### config.mk
export PLATFORM = ihp-sg13g2
export DESIGN_NAME = alu_seq_ctrl_flat
export DESIGN_NICKNAME = d
export VERILOG_FILES = /design/src/rtl/alu_seq_ctrl_pkg.sv /design/src/rtl/alu_seq_ctrl_if.sv /design/src/rtl/alu_op_decode.sv /design/src/rtl/alu_seq_ctrl.sv /design/src/flat_wrapper.sv
export SDC_FILE = /design/constraint.sdc
export NUM_CORES = 1
export LEC_CHECK = 0
export BUFFER_PORTS_ARGS = -buffer_cell sg13g2_buf_1
export CORE_MARGIN = 20
export CORE_UTILIZATION = 45
export DETAILED_ROUTE_END_ITERATION = 7
export PLACE_DENSITY = 0.67
export SLEW_MARGIN = 0
export SYNTH_ARGS = -nofsm -noshare
export SYNTH_HDL_FRONTEND = slang
export SYNTH_SLANG_ARGS = --single-unit
export TNS_END_PERCENT = 5
### constraint.sdc
create_clock -name clk -period 1.42 [get_ports clk]
set_input_delay 0.142 -clock clk [delete_from_list [all_inputs] [get_ports clk]]
set_output_delay 0.142 -clock clk [all_outputs]
set_load 0.02 [all_outputs]
### src/rtl/alu_seq_ctrl_pkg.sv
// Shared constants for the ALU sequencing controller: AluOp/funct codes,
// ALU operation encodings, latency selector and FSM state type.
package alu_ctrl_pkg;

   localparam int OP_W_DEF = 4;
   localparam int CNT_W    = 6;

   localparam logic [2:0] ALUOP_ADD   = 3'b000;
   localparam logic [2:0] ALUOP_SUB   = 3'b001;
   localparam logic [2:0] ALUOP_RTYPE = 3'b010;
   localparam logic [2:0] ALUOP_OR    = 3'b011;
   localparam logic [2:0] ALUOP_SLT   = 3'b100;
   localparam logic [2:0] ALUOP_AND   = 3'b101;

   localparam logic [5:0] F_ADD  = 6'b100000;
   localparam logic [5:0] F_SUB  = 6'b100010;
   localparam logic [5:0] F_AND  = 6'b100100;
   localparam logic [5:0] F_OR   = 6'b100101;
   localparam logic [5:0] F_SLT  = 6'b101010;
   localparam logic [5:0] F_SLL  = 6'b000000;
   localparam logic [5:0] F_MUL  = 6'b000010;
   localparam logic [5:0] F_DIVU = 6'b011011;
   localparam logic [5:0] F_SQRT = 6'b010110;

   localparam logic [OP_W_DEF-1:0] OP_AND  = 4'b0000;
   localparam logic [OP_W_DEF-1:0] OP_OR   = 4'b0001;
   localparam logic [OP_W_DEF-1:0] OP_ADD  = 4'b0010;
   localparam logic [OP_W_DEF-1:0] OP_MUL  = 4'b0011;
   localparam logic [OP_W_DEF-1:0] OP_DIV  = 4'b0100;
   localparam logic [OP_W_DEF-1:0] OP_SQRT = 4'b0101;
   localparam logic [OP_W_DEF-1:0] OP_SUB  = 4'b0110;
   localparam logic [OP_W_DEF-1:0] OP_SLT  = 4'b0111;
   localparam logic [OP_W_DEF-1:0] OP_SLL  = 4'b1111;

   typedef enum logic [1:0] {
      LAT_NONE,
      LAT_MUL,
      LAT_DIV,
      LAT_SQRT
   } lat_sel_t;

   typedef enum logic [1:0] {
      ST_IDLE,
      ST_RUN,
      ST_DONE
   } state_t;

endpackage

### src/rtl/alu_seq_ctrl_if.sv
// Instruction/result handshake between main control and the ALU sequencer.
interface alu_seq_ctrl_if #(
   parameter int OP_W = 4
);
   logic            valid_i;
   logic [2:0]      alu_op_i;
   logic [5:0]      funct_i;
   logic            flush_i;
   logic [OP_W-1:0] op_o;
   logic            op_valid_o;
   logic            stall_o;
   logic            done_o;
   logic            illegal_o;

   modport master (
      output valid_i, alu_op_i, funct_i, flush_i,
      input  op_o, op_valid_o, stall_o, done_o, illegal_o
   );

   modport slave (
      input  valid_i, alu_op_i, funct_i, flush_i,
      output op_o, op_valid_o, stall_o, done_o, illegal_o
   );
endinterface

### src/rtl/alu_op_decode.sv
// Pure combinational AluOp/funct decode: ALU op code, legality, and which
// latency (if any) the op needs.
module alu_op_decode
   import alu_ctrl_pkg::*;
#(
   parameter int OP_W = 4
) (
   input  logic [2:0]      alu_op,
   input  logic [5:0]      funct,
   output logic [OP_W-1:0] op,
   output logic            legal,
   output logic            multi,
   output lat_sel_t        lat_sel
);

   logic [OP_W_DEF-1:0] op_raw;

   always_comb begin
      op_raw  = OP_ADD;
      legal   = 1'b1;
      lat_sel = LAT_NONE;
      case (alu_op)
         ALUOP_ADD: op_raw = OP_ADD;
         ALUOP_SUB: op_raw = OP_SUB;
         ALUOP_OR:  op_raw = OP_OR;
         ALUOP_AND: op_raw = OP_AND;
         ALUOP_SLT: op_raw = OP_SLT;
         ALUOP_RTYPE: begin
            case (funct)
               F_ADD:  op_raw = OP_ADD;
               F_SUB:  op_raw = OP_SUB;
               F_AND:  op_raw = OP_AND;
               F_OR:   op_raw = OP_OR;
               F_SLT:  op_raw = OP_SLT;
               F_SLL:  op_raw = OP_SLL;
               F_MUL: begin
                  op_raw  = OP_MUL;
                  lat_sel = LAT_MUL;
               end
               F_DIVU: begin
                  op_raw  = OP_DIV;
                  lat_sel = LAT_DIV;
               end
               F_SQRT: begin
                  op_raw  = OP_SQRT;
                  lat_sel = LAT_SQRT;
               end
               default: legal = 1'b0;
            endcase
         end
         default: legal = 1'b0;
      endcase
      // Illegal encodings report ADD so downstream sees a harmless op.
      if (!legal) begin
         op_raw  = OP_ADD;
         lat_sel = LAT_NONE;
      end
      multi = (lat_sel != LAT_NONE);
      op    = OP_W'(op_raw);
   end

endmodule

### src/rtl/alu_seq_ctrl.sv
// ALU sequencing controller: registers the decoded op and holds the pipeline
// for multi-cycle operations until their latency has elapsed.
//
// state   | meaning
// --------+-------------------------------------------------------------
// ST_IDLE | no multi-cycle op in flight; accepts new instructions
// ST_RUN  | multi-cycle op executing; stall asserted, counter running
// ST_DONE | result ready this cycle (done pulse); may accept next op
module alu_seq_ctrl
   import alu_ctrl_pkg::*;
#(
   parameter int OP_W     = 4,
   parameter int MUL_LAT  = 4,
   parameter int DIV_LAT  = 32,
   parameter int SQRT_LAT = 16
) (
   input  logic          clk,
   input  logic          rst_n,
   alu_seq_ctrl_if.slave bus
);

   state_t           state, state_d;
   logic [CNT_W-1:0] cnt, cnt_d;
   logic [OP_W-1:0]  op_q, op_d;
   logic             vld_q, vld_d;
   logic             ill_q, ill_d;

   logic [OP_W-1:0]  dec_op;
   logic             dec_legal;
   logic             dec_multi;
   lat_sel_t         dec_lat;
   logic [CNT_W-1:0] lat_load;
   logic             accept;

   alu_op_decode #(.OP_W(OP_W)) u_dec (
      .alu_op  (bus.alu_op_i),
      .funct   (bus.funct_i),
      .op      (dec_op),
      .legal   (dec_legal),
      .multi   (dec_multi),
      .lat_sel (dec_lat)
   );

   always_comb begin
      lat_load = '0;
      case (dec_lat)
         LAT_MUL:  lat_load = CNT_W'(MUL_LAT - 1);
         LAT_DIV:  lat_load = CNT_W'(DIV_LAT - 1);
         LAT_SQRT: lat_load = CNT_W'(SQRT_LAT - 1);
         default:  lat_load = '0;
      endcase
   end

   assign accept = bus.valid_i && (state != ST_RUN) && !bus.flush_i;

   always_comb begin
      state_d = state;
      cnt_d   = cnt;
      op_d    = op_q;
      vld_d   = 1'b0;
      ill_d   = 1'b0;
      if (bus.flush_i) begin
         state_d = ST_IDLE;
         cnt_d   = '0;
      end else if (accept) begin
         op_d  = dec_op;
         vld_d = dec_legal;
         ill_d = !dec_legal;
         if (dec_legal && dec_multi) begin
            state_d = ST_RUN;
            cnt_d   = lat_load;
         end else begin
            state_d = ST_IDLE;
         end
      end else begin
         case (state)
            ST_RUN: begin
               vld_d = 1'b1;
               if (cnt == '0) state_d = ST_DONE;
               else           cnt_d   = cnt - 1'b1;
            end
            ST_DONE: state_d = ST_IDLE;
            default: state_d = ST_IDLE;
         endcase
      end
   end

   always_ff @(posedge clk or negedge rst_n) begin
      if (!rst_n) begin
         state <= ST_IDLE;
         cnt   <= '0;
         op_q  <= '0;
         vld_q <= 1'b0;
         ill_q <= 1'b0;
      end else begin
         state <= state_d;
         cnt   <= cnt_d;
         op_q  <= op_d;
         vld_q <= vld_d;
         ill_q <= ill_d;
      end
   end

   // Stall and done come straight from the state register, never from inputs.
   assign bus.stall_o    = (state == ST_RUN);
   assign bus.done_o     = (state == ST_DONE);
   assign bus.op_o       = op_q;
   assign bus.op_valid_o = vld_q;
   assign bus.illegal_o  = ill_q;

endmodule

### src/flat_wrapper.sv
// flat-port wrapper written by rule: the top's interface ports become plain ports
module alu_seq_ctrl_flat import alu_ctrl_pkg::*;
#(
   parameter int OP_W     = 4,
   parameter int MUL_LAT  = 4,
   parameter int DIV_LAT  = 32,
   parameter int SQRT_LAT = 16
)
  (clk, rst_n, bus_valid_i, bus_alu_op_i, bus_funct_i, bus_flush_i, bus_op_o, bus_op_valid_o, bus_stall_o, bus_done_o, bus_illegal_o);
  alu_seq_ctrl_if #(.OP_W(OP_W)) bus_i ();
  input  logic clk;
  input  logic rst_n;
  input wire logic [$bits(bus_i.valid_i)-1:0] bus_valid_i;
  input wire logic [$bits(bus_i.alu_op_i)-1:0] bus_alu_op_i;
  input wire logic [$bits(bus_i.funct_i)-1:0] bus_funct_i;
  input wire logic [$bits(bus_i.flush_i)-1:0] bus_flush_i;
  output wire logic [$bits(bus_i.op_o)-1:0] bus_op_o;
  output wire logic [$bits(bus_i.op_valid_o)-1:0] bus_op_valid_o;
  output wire logic [$bits(bus_i.stall_o)-1:0] bus_stall_o;
  output wire logic [$bits(bus_i.done_o)-1:0] bus_done_o;
  output wire logic [$bits(bus_i.illegal_o)-1:0] bus_illegal_o;
  assign bus_i.valid_i = bus_valid_i;
  assign bus_i.alu_op_i = bus_alu_op_i;
  assign bus_i.funct_i = bus_funct_i;
  assign bus_i.flush_i = bus_flush_i;
  assign bus_op_o = bus_i.op_o;
  assign bus_op_valid_o = bus_i.op_valid_o;
  assign bus_stall_o = bus_i.stall_o;
  assign bus_done_o = bus_i.done_o;
  assign bus_illegal_o = bus_i.illegal_o;
  alu_seq_ctrl #(.OP_W(OP_W), .MUL_LAT(MUL_LAT), .DIV_LAT(DIV_LAT), .SQRT_LAT(SQRT_LAT)) u_core (.clk(clk), .rst_n(rst_n), .bus(bus_i));
endmodule
Yosys cells after proc, flatten, opt, wreduce, memory -nomap -nowiden
Cells that the tools add are included.
Widths: inputs -> output; s select.
{ "classes": {"reduce_logical": 14, "n_mux": 24, "eq_ne": 22, "n_bitwise": 1, "addsub": 1} }
{ "op_table": {"columns": ["op", "count"], "rows": [
  ["$pmux 4 s8", 1],
  ["$eq 6x6->1 const B", 5],
  ["$mux 6", 5],
  ["$pmux 4 s5", 1],
  ["$pmux 5 s3", 1],
  ["$eq 6x5->1 const B", 2],
  ["$logic_not 6->1", 2],
  ["$mux 2", 6],
  ["$reduce_or 9->1", 1],
  ["$mux 1", 7],
  ["$eq 2x2->1 const B", 3],
  ["$eq 3x2->1 const B", 2],
  ["$eq 3x3->1 const B", 2],
  ["$eq 6x2->1 const B", 1],
  ["$pmux 2 s3", 1],
  ["$sub 6x1->6 const B", 1],
  ["$reduce_or 5->1", 1],
  ["$eq 2x1->1 const B", 2],
  ["$mux 4", 1],
  ["$ne 4x2->1 const B", 1],
  ["$eq 3x1->1 const B", 1],
  ["$logic_and 1x1->1", 3],
  ["$logic_not 3->1", 1],
  ["$ne 3x2->1 const B", 1],
  ["other kinds (9)", 10]
]} }
{ "word_totals": {"in_bits": 13, "elab_cells": 67, "output_inout_bits": 8, "regBits": 14} }

Logic depth before layout (Yosys ltp)
Gate-level depths: netlist of run 1.
{ "depth": {"ltp_word": 10, "ltp_mapped": 7, "ltp_nobuf": 5} }

Cells and area by module
Synthesis of run 1 repeated with hierarchy kept, for this count alone.
{ "hier_totals": {"hier_cells": 119, "area_unflattened_um2": 1738.0} }
{ "by_module_without_submodules": {"columns": ["mod", "area_each_um2", "instances", "cells_each", "seq_area_each_um2"], "rows": [
  ["alu_seq_ctrl", 1275.5, 1, 70, 685.8],
  ["alu_op_decode", 462.5, 1, 49, 0.0]
]} }

Least setup slack after synthesis of run 1
Ideal clock, no wire load.
{ "synth_path": {"kind": "in2reg", "start": "in bus_funct_i[4]", "end": "reg u_core.cnt[0]", "path_slack_ns": 0.383, "path_stages": 7, "setup_time_ns": 0.122, "arrival_time_ns": 0.915, "path_buffers": 2, "path_cell_list": "nor2b_1 -> a221oi_1 -> or3_1 -> buf_4 -> and2_1 -> buf_4 -> mux2_1"} }
{ "synth_via": {"elab_chain_cells": 10} }
{ "synth_lines": {"columns": ["item", "line", "rtl"], "rows": [
  ["from (decl)", "flat_wrapper.sv:15", "input wire logic [$bits(bus_i.funct_i)-1:0] bus_funct_i;"],
  ["$eq 6x5->1 (tied with other cells)", "alu_op_decode.sv:29", "case (funct)"],
  ["$reduce_or 9->1 (no line)", null, null],
  ["$mux 1", "alu_op_decode.sv:29", null],
  ["$pmux 1 s2", "alu_op_decode.sv:22", "case (alu_op)"],
  ["$mux 2", "alu_op_decode.sv:54", "if (!legal) begin"],
  ["$eq 2x2->1 / $eq 2x1->1 (equally long branches)", "alu_seq_ctrl.sv:46", "case (dec_lat)"],
  ["$pmux 5 s3", "alu_seq_ctrl.sv:46", null],
  ["$mux 6", "alu_seq_ctrl.sv:69", "if (dec_legal && dec_multi) begin"],
  ["$mux 6", "alu_seq_ctrl.sv:65", "end else if (accept) begin"],
  ["$mux 6", "alu_seq_ctrl.sv:62", "if (bus.flush_i) begin"],
  ["to (signal assigned)", "alu_seq_ctrl.sv:97", "cnt <= cnt_d;"],
  ["to (decl)", "alu_seq_ctrl.sv:23", "logic [CNT_W-1:0] cnt, cnt_d;"]
]} }
Parallel ways exist; a longest one is shown, timed or not. The select of a mux whose other input is x is not followed.
A chain may end at the register's enable or synchronous reset.

Worst setup path in the final report of run 1
{ "layout_path": {"start": "reg u_core.cnt[0]", "end": "reg u_core.cnt[0]"} }
{ "layout_via": {"elab_chain_cells": 5} }
{ "layout_lines": {"columns": ["item", "line", "rtl"], "rows": [
  ["$sub 6x1->6", "alu_seq_ctrl.sv:80", "else cnt_d = cnt - 1'b1;"],
  ["$mux 6", "alu_seq_ctrl.sv:79", "if (cnt == '0) state_d = ST_DONE;"],
  ["$mux 6", "alu_seq_ctrl.sv:76", "case (state)"],
  ["$mux 6", "alu_seq_ctrl.sv:65", null],
  ["$mux 6", "alu_seq_ctrl.sv:62", null]
]} }
Parallel ways exist; a longest one is shown, timed or not. The select of a mux whose other input is x is not followed.

==> results of run 1 <==
-- logic make-up (layout without fill, tap and decap cells) --
kind of cell | count (synthesis) | count (layout)
AOI/OAI and AO/OA | 33 | 33
xor gates and xnor gates | 2 | 2
buffers and inverters | 12 | 34
DFF | 14 | 14
muxes | 1 | 1
and+or+nand+nor | 65 | 65
-- cell type report --
cell class	count	share of cell area
multi-input combinational	101	0.5256
sequential	14	0.3523
timing repair buffer	23	0.08574
inverter	8	0.02237
clock buffer	3	0.01398
-- per-layer routing --
layer   global-route usage  part of all wire
Metal5                   0                 0
Metal3             0.07092              0.48
Metal4                   0             0.042
Metal2              0.1113              0.48
-- worst max path at each step --
stage                              start             to  slack, ps  cells after the start
after global routing       u_core.cnt[0]  u_core.cnt[0]        160                      5
after global placement    bus_funct_i[2]  u_core.cnt[0]        220                      6
after detailed placement  bus_funct_i[4]  u_core.cnt[0]        170                      6
after floorplan           bus_funct_i[4]  u_core.cnt[0]        380                      7
after CTS                  u_core.cnt[0]  u_core.cnt[0]        300                      5
final                      u_core.cnt[0]  u_core.cnt[0]        290                      5
-- critical path: stages, from the launching register on --
cell and delay, ps:
dfrbpq_1 250, nor3_1 230, a21oi_1 130, nor2_1 70, and2_1 160, mux2_1 180
-- layout by cell type (no fill, tap or decap), drive strengths merged, types with 2 or more instances in the layout --
cell    netlist  routed
buf           4      26
dfrbpq       14      14
nor4          3       3
nand2b        6       6
nand3         4       4
nand3b        3       3
nor2          7       7
inv           8       8
o21ai         9       9
and2          4       4
nor3         10      10
or3           3       3
and3          4       4
a22oi         8       8
xor2          2       2
a21o          4       4
a221oi        2       2
nor2b         9       9
nand2        10      10
a21oi        10      10
-- stage by stage --
step           area (um2)  hold slack [ps]  power, mW  setup WS (ps)
6_report             1947            169.7     0.8408          286.9
5_1_grt              1947            149.6     0.8820          161.9
4_1_cts              1947            153.2     0.8464          304.8
3_5_place_dp         1920            275.5     0.7324          173.4
3_3_place_gp         1920            269.6     0.7309          219.0
2_1_floorplan        1800            200.7     0.6828          383.2
-- Yosys cell counts --
cell type   n
dfrbpq_1   14
a21oi_1    10
nand2_1    10
nor3_1     10
o21ai_1     9
a22oi_1     8
inv_1       8
nor2_1      7
nand2b_1    6
nor2b_1     6
a21o_1      4
and2_1      4
and3_1      4
nand3_1     4
nand3b_1    3
nor2b_2     3
a221oi_1    2
buf_2       2
buf_4       2
nor4_1      2
or3_1       2
xor2_1      2
and4_2      1
mux2_1      1
nor4_2      1
or3_2       1
or4_1       1
-- flip-flops by register name, indices dropped and copies added, names as in the netlist --
signal                 cells
u_core.cnt                 6
u_core.state               2
u_core.bus.illegal_o       1
u_core.bus.op_o            4
u_core.bus.op_valid_o      1
-- power by group through the flow --
stage | combinational [mW] | clock [mW] | sequential [mW]
floorplan | 0.0840 | 0 | 0.599
global placement | 0.138 | 0 | 0.593
global route | 0.156 | 0.142 | 0.584
finish | 0.139 | 0.119 | 0.583
CTS | 0.139 | 0.125 | 0.582
detailed placement | 0.138 | 0 | 0.595
==> results.toml, run 1 <==
[power]
power.clock.fraction = 0.142
total_switching_power_mw = 0.1765
powerDensity_mw_per_mm2 = 431.9
seqPwrFrac = 0.693
p_sw_frac = 0.2099
leakage_nw = 121.0
cell_int_power_mw = 0.6641
power.share.combinational = 0.165
irDropWorstVdd_v = 0.002403

[yosys]
synth_comb_area_leader = "simple AND/OR/NAND/NOR gates"
syn_area_per_cell_um2 = 14.17
yosys.area_share.xor_xnor = 0.01613
synth_seq_area_share = 0.3811
muxShareOfSynthArea = 0.01008
number_of_storage_elements_in_the_synthesis_netlist = 14
ys_types = 27
synth.top_cells.by_area = "dfrbpq_1, a21oi_1, nor3_1, a22oi_1, o21ai_1"
yosys.area.top_type = "dfrbpq_1"
synthSimpleGateAreaFrac = 0.3539
synthesis.nets = 140
synth-warning-count = 1
mappedNetlistArea_mm2 = 0.001800
synthDominantCellAreaShare = 0.3811
postSynthCellCount = 127
compound_gate_portion_of_the_synthesized_area = 0.1884

[finish]
instances_no_fill = 149
drive_gt1_frac = 0.06040
multi_input_area_mm2 = 0.001023
fin_nets = 164
areaGrowthSynthToFinish_pct = 8.165
final_core_utilization = 0.5119
fillcell_total = 231
layout.area.seq_um2 = 685.8
insertedDiodeCount = 0

[sta]
final_min_period_over_clock_period = 0.7980
post-route-min-period_ps = 1133
report.final.hold_viol_count = 0
fin_worst_skew_ps = 3.630
drv_fanout = 0
worst-slew-pin-transition_ps = 231.2
timing.final.setup_violations = 0
relSlewSlack = 0.9078
maxClockFrequency_mhz = 882.5
unrepaired_setup_endpoints_after_global_routing = "no"
tns_ps = 0
final-max-slew-violation-count = 0

[global_route]
maximum_number_of_pins_on_one_net_before_global_route_repair = 9
globalRouteOverflowTotal = 0
grt_antenna_before_repair = 0
grt_pass1_vias = 943
total_grt_usage = 0.04422
grt_first_pass_wirelength_um = 5220

[detailed_routing]
route.vias.total = 963
vias_per_cell = 6.463
wl_um = 3295
drc = 0
post_drt_wl_per_cell_um = 22.11
metal3_wirelength_um = 1576
wirelength_metal2_um = 1580
iteration_count_of_the_initial_detailed_routing_pass = 4
routed-wl-metal4_um = 138
drt_iter0_markers = 81
drtAntennaViolNets = 0

[clock_network]
ctsResizeCount = 0
cts.sinks = 14
worstSkewPairLatency_ps = 180
cts_setup_buffers = 0
clk_pin_slew_ps = 80
ctsLongestPathBuffers = 2
tritoncts.num_buffers = 3
cts_max_level = 1
clock_tree.root_cell = "buf_2"
tritoncts = "built"
hold_buffers = 0

[critical_path]
start_kind = "flop"
rr_worst_depth = 5
setup.reg_to_reg.worst_slack_ps = 290
timing.critical_path.arrival_ps = 1210
critical_path.endpoint_type = "flop"
path_class = "reg -> reg"
cp_data_required_time_ps = 1490
path_max_fanout = 7
r2r-end = "u_core.cnt[0]"
worstReg2RegStart = "u_core.cnt[0]"

[floorplanning]
initial_core_util = 0.4733
dieHeight_um = 103.2
tapCellCount = 0
core_area_mm2 = 0.003803
fp.dieArea_mm2 = 0.01066
die_width_um = 103.2
design.portCount = 21
placementRows = 16

[worst_hold_path]
hold_path_depth = 3
min-delay-path-class = "in -> reg"
whs_endpoint = "u_core.bus.illegal_o"
hold_path_startpoint = "bus_alu_op_i[1]"

[placed_design]
place.gp.congestion = 0.4932
port_buffers = 20
numPlacedInstances = 146
post-dp-hpwl_um = 2708

[flow_run]
cap_violations = 0

[run_status]
status = "complete, no violations"
Power figures use the tool's default switching activity.
==> run 2, diff against run 1 <==
--- a/config.mk
+++ b/config.mk
@@ -5,11 +5,12 @@
 export SDC_FILE = /design/constraint.sdc
 export NUM_CORES = 1
 export LEC_CHECK = 0
+export ABC_AREA = 1
 export BUFFER_PORTS_ARGS = -buffer_cell sg13g2_buf_1
 export CORE_MARGIN = 20
 export CORE_UTILIZATION = 45
 export DETAILED_ROUTE_END_ITERATION = 7
-export PLACE_DENSITY = 0.67
+export PLACE_DENSITY = 0.7
 export SLEW_MARGIN = 0
 export SYNTH_ARGS = -nofsm -noshare
 export SYNTH_HDL_FRONTEND = slang
==> constraint.sdc (replaced) <==
create_clock -name clk -period 0.95 [get_ports clk]
set_input_delay 0.095 -clock clk [delete_from_list [all_inputs] [get_ports clk]]
set_output_delay 0.095 -clock clk [all_outputs]
set_load 0.02 [all_outputs]
==> results.toml, run 2 <==
[global_route]
globalRouteOverflowTotal = 0
grt_pass1_vias = 1048
metal4_usage = 0
grt.metal2_usage = 0.1335
grt_antenna_before_repair = 0
grt_first_pass_wirelength_um = 5882
maximum_number_of_pins_on_one_net_before_global_route_repair = 9
total_grt_usage = 0.04850
global_route_track_usage_on_metal3 = 0.06912
grt.busiest_layer = "Metal2"

[floorplanning]
dieHeight_um = 102.7
die_width_um = 102.7
initial_core_util = 0.4995
placementRows = 15
core_area_mm2 = 0.003538
design.portCount = 21
fp.dieArea_mm2 = 0.01054
tapCellCount = 0

[power]
finalPower_mw = 1.384
powerDensity_mw_per_mm2 = 619.3
cell_int_power_mw = 1.071
power.share.combinational = 0.238
seqPwrFrac = 0.637
total_switching_power_mw = 0.3129
power.clock.fraction = 0.125
irDropWorstVdd_v = 0.003477
leakage_nw = 92.24
p_sw_frac = 0.2260

[critical_path]
slowest_delay_ps = 200
cp_data_required_time_ps = 1010
start_kind = "flop"
critical_path.endpoint_type = "flop"
path_class = "reg -> reg"
crit_path_start = "u_core.cnt[1]"
timing.critical_path.mode_cell = "nor2_2"
cp_cell_instances = "nor2_2 > nand2b_2 > or2_1 > nor2_2 > nand2_2 > nor2_2 > nand2b_2 > nand2_1 > nand2_1"
crit_slowest_cell = "dfrbpq_1"
path_max_fanout = 5
timing.critical_path.arrival_ps = 1060
rr_worst_depth = 9
worstReg2RegStart = "u_core.cnt[1]"
setup.reg_to_reg.worst_slack_ps = -50

[sta]
unrepaired_setup_endpoints_after_global_routing = "yes"
worst-slew-pin-transition_ps = 208.5
fin_worst_skew_ps = 2.270
drv_fanout = 0
final-max-slew-violation-count = 0
hold-worst-slack_ps = 194.6
post-route-min-period_ps = 997.3
tns_ps = -190.1
final_min_period_over_clock_period = 1.050
timing.final.setup_violations = 5
setup_ws_ps = -47.30
relSlewSlack = 0.9168
report.final.hold_viol_count = 0
maxClockFrequency_mhz = 1003

[run_status]
violations = "setup timing"
status = "finished, violations left"

[yosys]
yosysMostFrequentCell = "nand2_1"
yosys.area.top_type = "dfrbpq_1"
synth.top_cells.by_area = "dfrbpq_1, nand2_1, nor2_2, inv_1, o21ai_1"
synth_commonest_cells = "nand2_1, inv_1, dfrbpq_1"
number_of_storage_elements_in_the_synthesis_netlist = 14
postSynthCellCount = 144
synthDominantCellAreaShare = 0.3881
synth-warning-count = 1
ys_types = 23
mappedNetlistArea_mm2 = 0.001767
syn_area_per_cell_um2 = 12.27
synth_seq_area_share = 0.3881
synthesis.nets = 157
yosys_most_used_dff = "dfrbpq_1"

[finish]
largest_register_ffs = 6
largest_register_by_flop_count = "u_core.cnt"
fin_nets = 217
instances_no_fill = 202
areaGrowthSynthToFinish_pct = 26.49
commonest_cells_after_routing_fill_and_taps_aside = "buf_1, nand2_1, inv_1, dfrbpq_1, nor2_1"
final_cell_area_mm2 = 0.002235
drive_gt1_frac = 0.1634
mostFrequentLayoutCell = "buf_1"
insertedDiodeCount = 0

[detailed_routing]
drtAntennaViolNets = 0
vias_per_cell = 5.228
drt_iter0_markers = 50
iteration_count_of_the_initial_detailed_routing_pass = 4
drc = 0
route.vias.total = 1056
wl_um = 3587
post_drt_wl_per_cell_um = 17.76

[placed_design]
dpl_cell_area_mm2 = 0.002181
port_buffers = 20
place.gp.congestion = 0.5182
numPlacedInstances = 198
post-dp-hpwl_um = 3079

[clock_network]
clock_tree.root_cell = "buf_2"
clk_pin_slew_ps = 70
cts.sinks = 14
cts_max_level = 1
worstSkewPairLatency_ps = 170
tritoncts = "built"
ctsLongestPathBuffers = 2
tritoncts.num_buffers = 3

[worst_hold_path]
min-delay-path-class = "in -> reg"
hold_path_depth = 4
hold_path_startpoint = "bus_alu_op_i[1]"

[flow_run]
cap_violations = 0
==> run 2: cell count changes after synthesis, sizes merged, moves of 3 or more <==
cell / change
nand2: +34
inv: +15
nor2: +15
a21oi: -7
nor2b: -7
a22oi: -5
a21o: -4
and3: -4
buf: -4
nor3: -4
and2: -3
nand3b: -3
or3: -3
==> run 2: layout make-up <==
type                    instances  area (um2)
flip-flops and latches         14       687.7
multi-input cells             107       965.3
repair buffers                 55       419.1
clock buffers                   3       27.22
inverters                      23       136.1
fillers                       199        1303
==> run 2: logic make-up after synthesis <==
logic type | after synthesis | synth area share
muxes | 1 | 0.01027
buffers and inverters | 23 | 0.07701
and+or+nand+nor | 88 | 0.4199
AOI/OAI and AO/OA | 16 | 0.08824
xor gates and xnor gates | 2 | 0.01643
DFF | 14 | 0.3881
==> run 2: routing by layer <==
layer   vias to the layer above  wire length [um]  share of wire
Metal5                        -                 0              0
Metal2                      453              1959           0.55
Metal1                      579                 -              -
Metal4                        0               113          0.032
Metal3                       24              1513           0.42
==> run 2: worst paths after layout <==
path | endpoint
min | u_core.bus.illegal_o
max | u_core.cnt[3]
max in group asynchronous | u_core.state[1]
max reg2reg | u_core.cnt[3]
min in group asynchronous | u_core.cnt[2]
min reg2reg | u_core.cnt[5]
==> run 2: power groups by stage <==
stage / combinational, mW / sequential, mW / clock (mW)
floorplan: 0.170 / 0.909 / 0
global placement: 0.309 / 0.895 / 0
detailed placement: 0.319 / 0.897 / 0
CTS: 0.323 / 0.880 / 0.178
global route: 0.368 / 0.884 / 0.195
finish: 0.329 / 0.882 / 0.173
==> run 2: timing repair <==
action | 4_1_cts | 5_1_grt
setup buffers | 1 | 0
setup endpoints to repair | 5 | 8
pin swaps | 0 | 1
cloned | 0 | 0
resized for setup | 0 | 5
hold buffers | 0 | 0
==> run 2: per-stage QoR <==
stage	util	setup slack [ps]
finish	0.6318	-47.30
global route	0.6318	-125.6
CTS	0.6262	-29.29
detailed placement	0.6164	-76.90
global placement	0.6164	-32.60
floorplan	-	5.894
==> run 2: worst max-delay path, delay by kind of cell, from the launching register on <==
family	cells	cell delay (ps)
flops	1	200
simple gates	9	670
==> run 3, diff against run 2 <==
--- a/config.mk
+++ b/config.mk
@@ -10,6 +10,7 @@
 export CORE_MARGIN = 20
 export CORE_UTILIZATION = 45
 export DETAILED_ROUTE_END_ITERATION = 7
+export GPL_TIMING_DRIVEN = 0
 export PLACE_DENSITY = 0.7
 export SLEW_MARGIN = 0
 export SYNTH_ARGS = -nofsm -noshare
==> results.toml, run 3 (synthesis gave the netlist of run 2 again) <==
[run_status]
status = "finished, violations left"
violations = "setup timing"

[sta]
setup_ws_ps = -69.57
worst-slew-pin-transition_ps = 215.5
post-route-min-period_ps = 1020
tns_ps = -361.4
final_min_period_over_clock_period = 1.073
timing.final.setup_violations = 6
fin_worst_skew_ps = 4.928
relSlewSlack = 0.9140
maxClockFrequency_mhz = 980.8
report.final.hold_viol_count = 0
unrepaired_setup_endpoints_after_global_routing = "yes"
final-max-slew-violation-count = 0
drv_fanout = 0

[clock_network]
worstSkewPairLatency_ps = 170
clock_tree.root_cell = "buf_2"
cts.sinks = 14
tritoncts = "built"
hold_buffers = 0
cts_max_level = 1
clk_pin_slew_ps = 80
tritoncts.num_buffers = 3
ctsLongestPathBuffers = 2

[critical_path]
worstReg2RegStart = "u_core.cnt[1]"
timing.critical_path.arrival_ps = 1080
rr_worst_depth = 9
r2r-end = "u_core.cnt[0]"
setup.reg_to_reg.worst_slack_ps = -70
start_kind = "flop"
path_class = "reg -> reg"
cp_data_required_time_ps = 1010
critical_path.endpoint_type = "flop"
path_max_fanout = 5

[detailed_routing]
vias_per_cell = 5.291
route.vias.total = 963
drc = 0
drtAntennaViolNets = 0
iteration_count_of_the_initial_detailed_routing_pass = 4
post_drt_wl_per_cell_um = 18.08
drt_iter0_markers = 44
wl_um = 3290

[power]
p_sw_frac = 0.2283
irDropWorstVdd_v = 0.01077
finalPower_mw = 1.385
powerDensity_mw_per_mm2 = 660.5
power.clock.fraction = 0.125
total_switching_power_mw = 0.3164
leakage_nw = 98.64
power.share.combinational = 0.236
cell_int_power_mw = 1.069
seqPwrFrac = 0.640

[placed_design]
dpl_cell_area_mm2 = 0.001932
port_buffers = 20
post-dp-hpwl_um = 2622
place.gp.congestion = 0.5175

[worst_hold_path]
min-delay-path-class = "in -> reg"
hold_path_startpoint = "bus_alu_op_i[1]"
hold_path_depth = 3
whs_endpoint = "u_core.bus.illegal_o"

[floorplanning]
die_width_um = 102.7
tapCellCount = 0
placementRows = 15
fp.dieArea_mm2 = 0.01054
core_area_mm2 = 0.003538
initial_core_util = 0.4995
dieHeight_um = 102.7
design.portCount = 21

[finish]
final_core_utilization = 0.5928
fin_nets = 197
commonest_cells_after_routing_fill_and_taps_aside = "nand2_1, buf_1, inv_1"
layout.area.seq_um2 = 691.3
mostFrequentLayoutCell = "nand2_1"
fillcell_total = 202
multi_input_area_um2 = 983.4
largest_register_by_flop_count = "u_core.cnt"
areaGrowthSynthToFinish_pct = 18.69
insertedDiodeCount = 0
largest_register_ffs = 6
final_cell_area_mm2 = 0.002097
drive_gt1_frac = 0.2088

[global_route]
grt_antenna_before_repair = 0
total_grt_usage = 0.04429
grt_first_pass_wirelength_um = 5328
grt_pass1_vias = 996
maximum_number_of_pins_on_one_net_before_global_route_repair = 9
globalRouteOverflowTotal = 0

[flow_run]
cap_violations = 0
==> run 3: changes by cell type in the layout (fill, tap and decap cells not counted) <==
cell / before / now
buf_1: 52 / 35
nand2_1: 40 / 36
nand2_2: 4 / 8
buf_2: 5 / 3
dfrbpq_1: 13 / 11
dfrbpq_2: 1 / 3
buf_8: 1 / 0
inv_1: 17 / 16
inv_4: 0 / 1
nor2_1: 12 / 11
nor2_2: 10 / 11
==> run 3: layer usage <==
metal | wire length [um] | GRT usage
Metal2 | 1747 | 0.1084
Metal3 | 1443 | 0.06946
Metal5 | 0 | 0
Metal4 | 98 | 0.005030
==> run 3: metrics by stage <==
step | setup WS [ps] | instances | hold WS (ps)
2_1_floorplan | 5.894 | 144 | 192.0
5_1_grt | -126.9 | 182 | 147.7
3_3_place_gp | -133.2 | 164 | 272.0
6_report | -69.57 | 182 | 128.4
4_1_cts | -79.66 | 177 | 126.1
3_5_place_dp | -158.4 | 166 | 274.2
==> run 3: power groups by stage <==
stage	logic (mW)	registers, mW	clock network [mW]
after floorplan	0.170	0.909	0
after global placement	0.248	0.898	0
after detailed placement	0.258	0.899	0
after CTS	0.308	0.882	0.183
after global routing	0.359	0.888	0.197
final	0.326	0.886	0.173
==> run 3: worst max-delay path: stages, from the launching register on <==
cell and delay [ps]:
dfrbpq_2 210, nor2_2 90, nand2b_2 60, or2_1 120
nor2_2 70, nand2_2 70, nor2_2 60, nand2b_2 130
nand2_1 60, nand2_1 40
==> run 3: area by class of cell <==
cell class,instances,share of cell area
timing repair buffer,35,0.1211
clock buffer,3,0.01298
sequential,14,0.3296
multi-input combinational,107,0.4689
inverter,23,0.06747
==> run 3: worst max-delay path by stage <==
stage / start / to / cells past startpoint
floorplan: u_core.cnt[1] / u_core.cnt[0] / 9
detailed placement: bus_funct_i[4] / u_core.cnt[3] / 11
CTS: u_core.cnt[0] / u_core.cnt[2] / 9
global route: u_core.cnt[1] / u_core.cnt[3] / 10
finish: u_core.cnt[1] / u_core.cnt[0] / 9
global placement: bus_funct_i[4] / u_core.cnt[3] / 12
==> run 3: timing repair <==
item	in CTS	in global routing
gates cloned	0	0
pin swaps	5	6
setup buffers	8	5
setup endpoints to repair	6	7
gates resized for setup	1	11
